File: src/rtl/data_memory_port.sv
// Single-port data memory responder: single-word writes, 1-16 word read bursts,
// out-of-range addresses reported per word on a pulsed response channel.
module data_memory_port #(
  parameter int unsigned ADDR_WIDTH = 16,
  parameter int unsigned DATA_WIDTH = 16,
  parameter int unsigned MEM_AW     = 8
) (
  input  logic                  clk,
  input  logic                  rst_n,
  input  logic                  req_valid,
  input  logic                  req_write,
  input  logic [ADDR_WIDTH-1:0] req_addr,
  input  logic [DATA_WIDTH-1:0] req_wdata,
  input  logic [3:0]            req_len,
  output logic                  req_ready,
  output logic                  rsp_valid,
  output logic [DATA_WIDTH-1:0] rsp_rdata,
  output logic                  rsp_last,
  output logic                  rsp_err,
  output logic                  busy
);

  localparam int unsigned DEPTH = 1 << MEM_AW;

  typedef enum logic [1:0] {
    IDLE     = 2'd0,
    WR_RSP   = 2'd1,
    RD_ISSUE = 2'd2,
    RD_DRAIN = 2'd3
  } state_t;

  state_t                state, state_next;
  logic [DATA_WIDTH-1:0] mem [DEPTH];

  logic [ADDR_WIDTH-1:0] rd_addr;
  logic [3:0]            rd_cnt;

  // Read pipeline stage 1: array read data plus tags
  logic                  s1_valid, s1_err, s1_last;
  logic [DATA_WIDTH-1:0] s1_rdata;

  logic accept_c, req_in_range_c, rd_err_c, issue_c, issue_last_c, wr_en_c;

  // Next-state and per-cycle control
  always_comb begin
    state_next     = state;
    accept_c       = req_valid && req_ready;
    req_in_range_c = (req_addr >> MEM_AW) == '0;
    rd_err_c       = (rd_addr >> MEM_AW) != '0;
    issue_c        = 1'b0;
    issue_last_c   = rd_err_c || (rd_cnt == 4'd0);
    wr_en_c        = accept_c && req_write && req_in_range_c;
    case (state)
      IDLE: begin
        if (accept_c) state_next = req_write ? WR_RSP : RD_ISSUE;
      end
      WR_RSP: state_next = IDLE;
      RD_ISSUE: begin
        issue_c = 1'b1;
        if (issue_last_c) state_next = RD_DRAIN;
      end
      RD_DRAIN: begin
        // Output stage drains on the same edge that returns us to IDLE
        if (!s1_valid) state_next = IDLE;
      end
      default: state_next = IDLE;
    endcase
  end

  // State, burst counters, pipeline tags and registered outputs
  always_ff @(posedge clk or negedge rst_n) begin
    if (!rst_n) begin
      state     <= IDLE;
      rd_addr   <= '0;
      rd_cnt    <= '0;
      s1_valid  <= 1'b0;
      s1_err    <= 1'b0;
      s1_last   <= 1'b0;
      rsp_valid <= 1'b0;
      rsp_rdata <= '0;
      rsp_last  <= 1'b0;
      rsp_err   <= 1'b0;
      req_ready <= 1'b0;
      busy      <= 1'b0;
    end else begin
      state     <= state_next;
      req_ready <= (state_next == IDLE);
      busy      <= (state_next != IDLE);

      if (accept_c && !req_write) begin
        rd_addr <= req_addr;
        rd_cnt  <= req_len;
      end else if (issue_c) begin
        rd_addr <= ADDR_WIDTH'(rd_addr + ADDR_WIDTH'(1));
        rd_cnt  <= 4'(rd_cnt - 4'd1);
      end

      s1_valid <= issue_c;
      s1_err   <= issue_c && rd_err_c;
      s1_last  <= issue_c && issue_last_c;

      if (accept_c && req_write) begin
        rsp_valid <= 1'b1;
        rsp_last  <= 1'b1;
        rsp_err   <= !req_in_range_c;
        rsp_rdata <= '0;
      end else begin
        rsp_valid <= s1_valid;
        rsp_last  <= s1_valid && s1_last;
        rsp_err   <= s1_valid && s1_err;
        rsp_rdata <= (s1_valid && !s1_err) ? s1_rdata : '0;
      end
    end
  end

  // Storage array: not reset, contents survive rst_n
  always_ff @(posedge clk) begin
    if (wr_en_c) mem[req_addr[MEM_AW-1:0]] <= req_wdata;
    if (issue_c) s1_rdata <= mem[rd_addr[MEM_AW-1:0]];
  end

endmodule

File: config.mk
export PLATFORM = ihp-sg13g2
export DESIGN_NAME = data_memory_port
export DESIGN_NICKNAME = d
export VERILOG_FILES = /design/src/rtl/data_memory_port.sv
export SDC_FILE = /design/constraint.sdc
export NUM_CORES = 2
export LEC_CHECK = 0
export BUFFER_PORTS_ARGS = -buffer_cell sg13g2_buf_2
export CAP_MARGIN = 20
export CORE_MARGIN = 35
export CORE_UTILIZATION = 56
export CTS_CLUSTER_SIZE = 6
export DETAILED_ROUTE_END_ITERATION = 16
export HOLD_SLACK_MARGIN = 0.05
export PLACE_DENSITY_LB_ADDON = 0.25
export SYNTH_ARGS = -nofsm -noshare
export SYNTH_HDL_FRONTEND = slang
export SYNTH_SLANG_ARGS = --single-unit
export TNS_END_PERCENT = 1
File: constraint.sdc
create_clock -name clk -period 1.5 [get_ports clk]
set_clock_uncertainty 0.05 [all_clocks]
set_input_delay 0.075 -clock clk [delete_from_list [all_inputs] [get_ports clk]]
set_output_delay 0.075 -clock clk [all_outputs]
set_load 0.02 [all_outputs]
==> summary.txt <==
STA
  • PnR worst setup slack: -1.337 ns
  • Final setup vio count: 4132
  • Relative max-transition margin: 65.21%
  • WHS: 0.2165 ns
  • Hold Fails Final Rpt: 0
  • Max-fanout violation count: 7
  • Period utilisation layout: 189.1%
  • RSZ-0062 raised after global routing: true
  • Max Freq: 352.5 MHz
  • Slew Viols, Final: 0
  • Least-Margin Pin Slew: 0.8724 ns
  • Final Critical Period: 2.837 ns

Routing
  • DRT Wirelength: 916800 µm
  • Final ANT Viol Nets: 0
  • Wire per inst: 41.58 µm
  • Metal2 WL: 445000 µm
  • Routed Metal3 length: 412800 µm
  • Vias per inst: 6.276
  • DR vias: 138400
  • WL Metal4: 55240 µm
  • DRC: 0
  • 1st-pass router iterations: 8
  • DR iter-0 viols: 10000

Final layout
  • Most frequent cells in the layout: 4225 x mux2_1, 4154 x dfrbpq_1, 4112 x tiehi
  • Most common cell after layout, fill and taps aside: mux2_1
  • Final Instance Area: 474000 µm²
  • Final std cells w/o fill: 22050
  • Core Util, Final: 73.92%
  • # fillers: 23700
  • Area grow syn2layout: 30.92%
  • Layout Nets: 22010
  • Share of cells above drive strength 1: 16.14%

Worst setup path
  • Crit-path max FO: 4
  • Reg2reg setup slack: -1.34 ns
  • Crit path kind: reg -> reg
  • Crit path launch type: flip-flop
  • CP Capture Point: s1_rdata[7]
  • RR Startpoint: rd_addr[5]
  • CP Launch Point: rd_addr[5]
  • Crit end category: flip-flop
  • RR Endpoint: s1_rdata[7]
  • Req. time, crit path: 1.90 ns
  • Worst R2R Path Depth: 12
  • CP arrival: 3.23 ns

Worst hold path
  • Hold Path Class: reg -> reg

Clocking
  • Sink Count: 4158
  • H-tree depth: 7
  • Clock Latency Late Sink: 0.59 ns
  • CTS tree: built
  • Root buffer selected by CTS: buf_16
  • Num CTS Buffers: 891
  • Maximum clock path buffer count: 5
  • Clk slew on worst S/H paths: 0.02 ns

Floorplan
  • I/O Pins: 61
  • Die ar.: 764000 µm²
  • Die H: 874.1 µm
  • Die span in x: 874.1 µm
  • Initial Util: 56.46%
  • Core area: 641300 µm²
  • Tap Count: 0
  • Row count: 211

Logic synthesis
  • Syn Inst Count: 13870
  • Distinct cells, synth: 39
  • Mean Syn Cell Area: 26.11 µm²
  • Synth Cell Area: 362100 µm²
  • Part of the Yosys area used for sequential elements: 56.26%
  • Synthesized flop and latch total: 4158
  • Ys Warns: 1

Placement
  • Placer Congestion: 0.5346
  • Buffers on Ports: 60
  • Dpl cells: 20900
  • Worst slack, placed: -1.732 ns
  • Placed instance area: 425600 µm²
  • Post-DP HPWL: 697400 µm

Status
  • Failing checks: fanout limit, setup timing
  • Status: complete, but fails checks

Global routing
  • Total global routing overflow: 0
  • Largest net degree at the start of global routing: 17
  • Total GRT Usage: 14.89%
  • First-pass GRT wire length: 1275000 µm
  • Initial antenna violation count: 22
  • Vias in the first global route: 141400

Pwr
  • VDD IR-drop max: 66.00 mV
  • Leak: 14960 nW
  • PwrDens: 788.0 nW/µm²

Flow run
  • Max Cap Viol: 0
-- logic make-up (layout without fill, tap and decap cells) --
family          count (synthesis)  count (layout)  synth area share [%]
other cells                     1            4133              0.002005
mux                          4965            4965                 28.96
flops                        4158            4158                 56.26
buf+inv                      1652            5702                 6.581
xor+xnor                       19              19               0.07617
compound gates               1350            1350                 3.855
simple gates                 1722            1722                 4.269
-- where the power goes --
| part | switching (mW) | total [mW] | internal (mW) |
|---|---|---|---|
| clock | 39.9 | 131 | 91.4 |
| sequential | 0.544 | 152 | 151 |
| combinational | 45.0 | 90.4 | 45.4 |
-- how the worst min path moves through the flow --
stage | startpoint | to | slack [ns] | cells past startpoint
2_1_floorplan | rst_n | busy | 0.12 | 0
3_3_place_gp | req_len[2] | rd_cnt[2] | 0.20 | 3
3_5_place_dp | req_len[1] | rd_cnt[1] | 0.22 | 3
4_1_cts | req_wdata[9] | mem[215][9] | 0.08 | 4
5_1_grt | req_wdata[6] | mem[11][6] | 0.06 | 4
6_report | s1_rdata[0] | rsp_rdata[0] | 0.22 | 1
-- routing by layer --
layer	GRT usage (%)	share of wire, %	vias to the layer above
Metal1	-	-	66780
Metal2	34.47	49	66310
Metal3	24.60	45	5153
Metal4	1.260	6.0	134
Metal5	0.1324	0.41	-
-- repair_timing --
item / in CTS / in global routing
hold buffers: 75 / 1
hold endpoints to repair: 2555 / 4
resized for setup: 280 / 149
setup buffers: 77 / 34
pin swaps: 99 / 66
setup endpoints to repair: 4131 / 4136
-- critical path: stages, from the launching register on --
cell	delay, ns
dfrbpq_1	0.28
nand2b_1	0.20
buf_2	0.19
buf_1	0.19
nor2_1	0.11
buf_1	0.12
a221oi_1	0.32
buf_4	0.23
nand4_1	0.52
buf_4	0.22
a21oi_2	0.12
buf_8	0.11
o21ai_1	0.05
-- cell type report --
cell class / instances / area, µm² / share of cell area [%]
inverter: 29 / 174.2 / 0.03675
antenna: 21 / 114.3 / 0.02412
multi-input combinational: 8056 / 134900 / 28.47
tie: 4112 / 29840 / 6.296
sequential: 4158 / 203700 / 42.98
clock buffer: 949 / 42890 / 9.050
timing repair buffer: 4722 / 62310 / 13.15
clock inverter: 2 / 18.14 / 0.003828
-- registers in the layout, indices dropped and copies added, names as in the netlist, 2 cells and up --
signal,flops
rsp_rdata,16
s1_rdata,16
rd_addr,16
state,2
mem,4096
rd_cnt,4
-- Yosys cell counts (all sizes together) --
| master | count | area, µm² |
|---|---|---|
| a21o | 58 | 736.6 |
| a21oi | 142 | 1288 |
| a221oi | 207 | 3005 |
| a22oi | 210 | 2278 |
| and2 | 54 | 489.9 |
| and3 | 4 | 50.80 |
| and4 | 9 | 130.6 |
| buf | 1623 | 23650 |
| dfrbpq | 4158 | 203700 |
| inv | 29 | 170.6 |
| mux2 | 4226 | 76680 |
| mux4 | 739 | 28160 |
| nand2 | 331 | 2656 |
| nand2b | 629 | 5706 |
| nand3 | 141 | 1279 |
| nand3b | 15 | 190.5 |
| nand4 | 49 | 533.4 |
| nor2 | 313 | 2613 |
| nor2b | 25 | 230.4 |
| nor3 | 62 | 598.8 |
| nor4 | 25 | 272.2 |
| o21ai | 733 | 6650 |
| or2 | 39 | 353.8 |
| or3 | 15 | 190.5 |
| or4 | 11 | 159.7 |
| tiehi | 1 | 7.258 |
| xnor2 | 13 | 188.7 |
| xor2 | 6 | 87.09 |
-- per-stage QoR --
step / power (mW) / setup TNS (ns)
global route: 380.6 / -1189.62
floorplan: 202.3 / -169.64
global placement: 236.5 / -1088.95
finish: 373.5 / -972.46
detailed placement: 236.9 / -1218.92
CTS: 370.2 / -1017.82
Power figures use the tool's default switching activity.
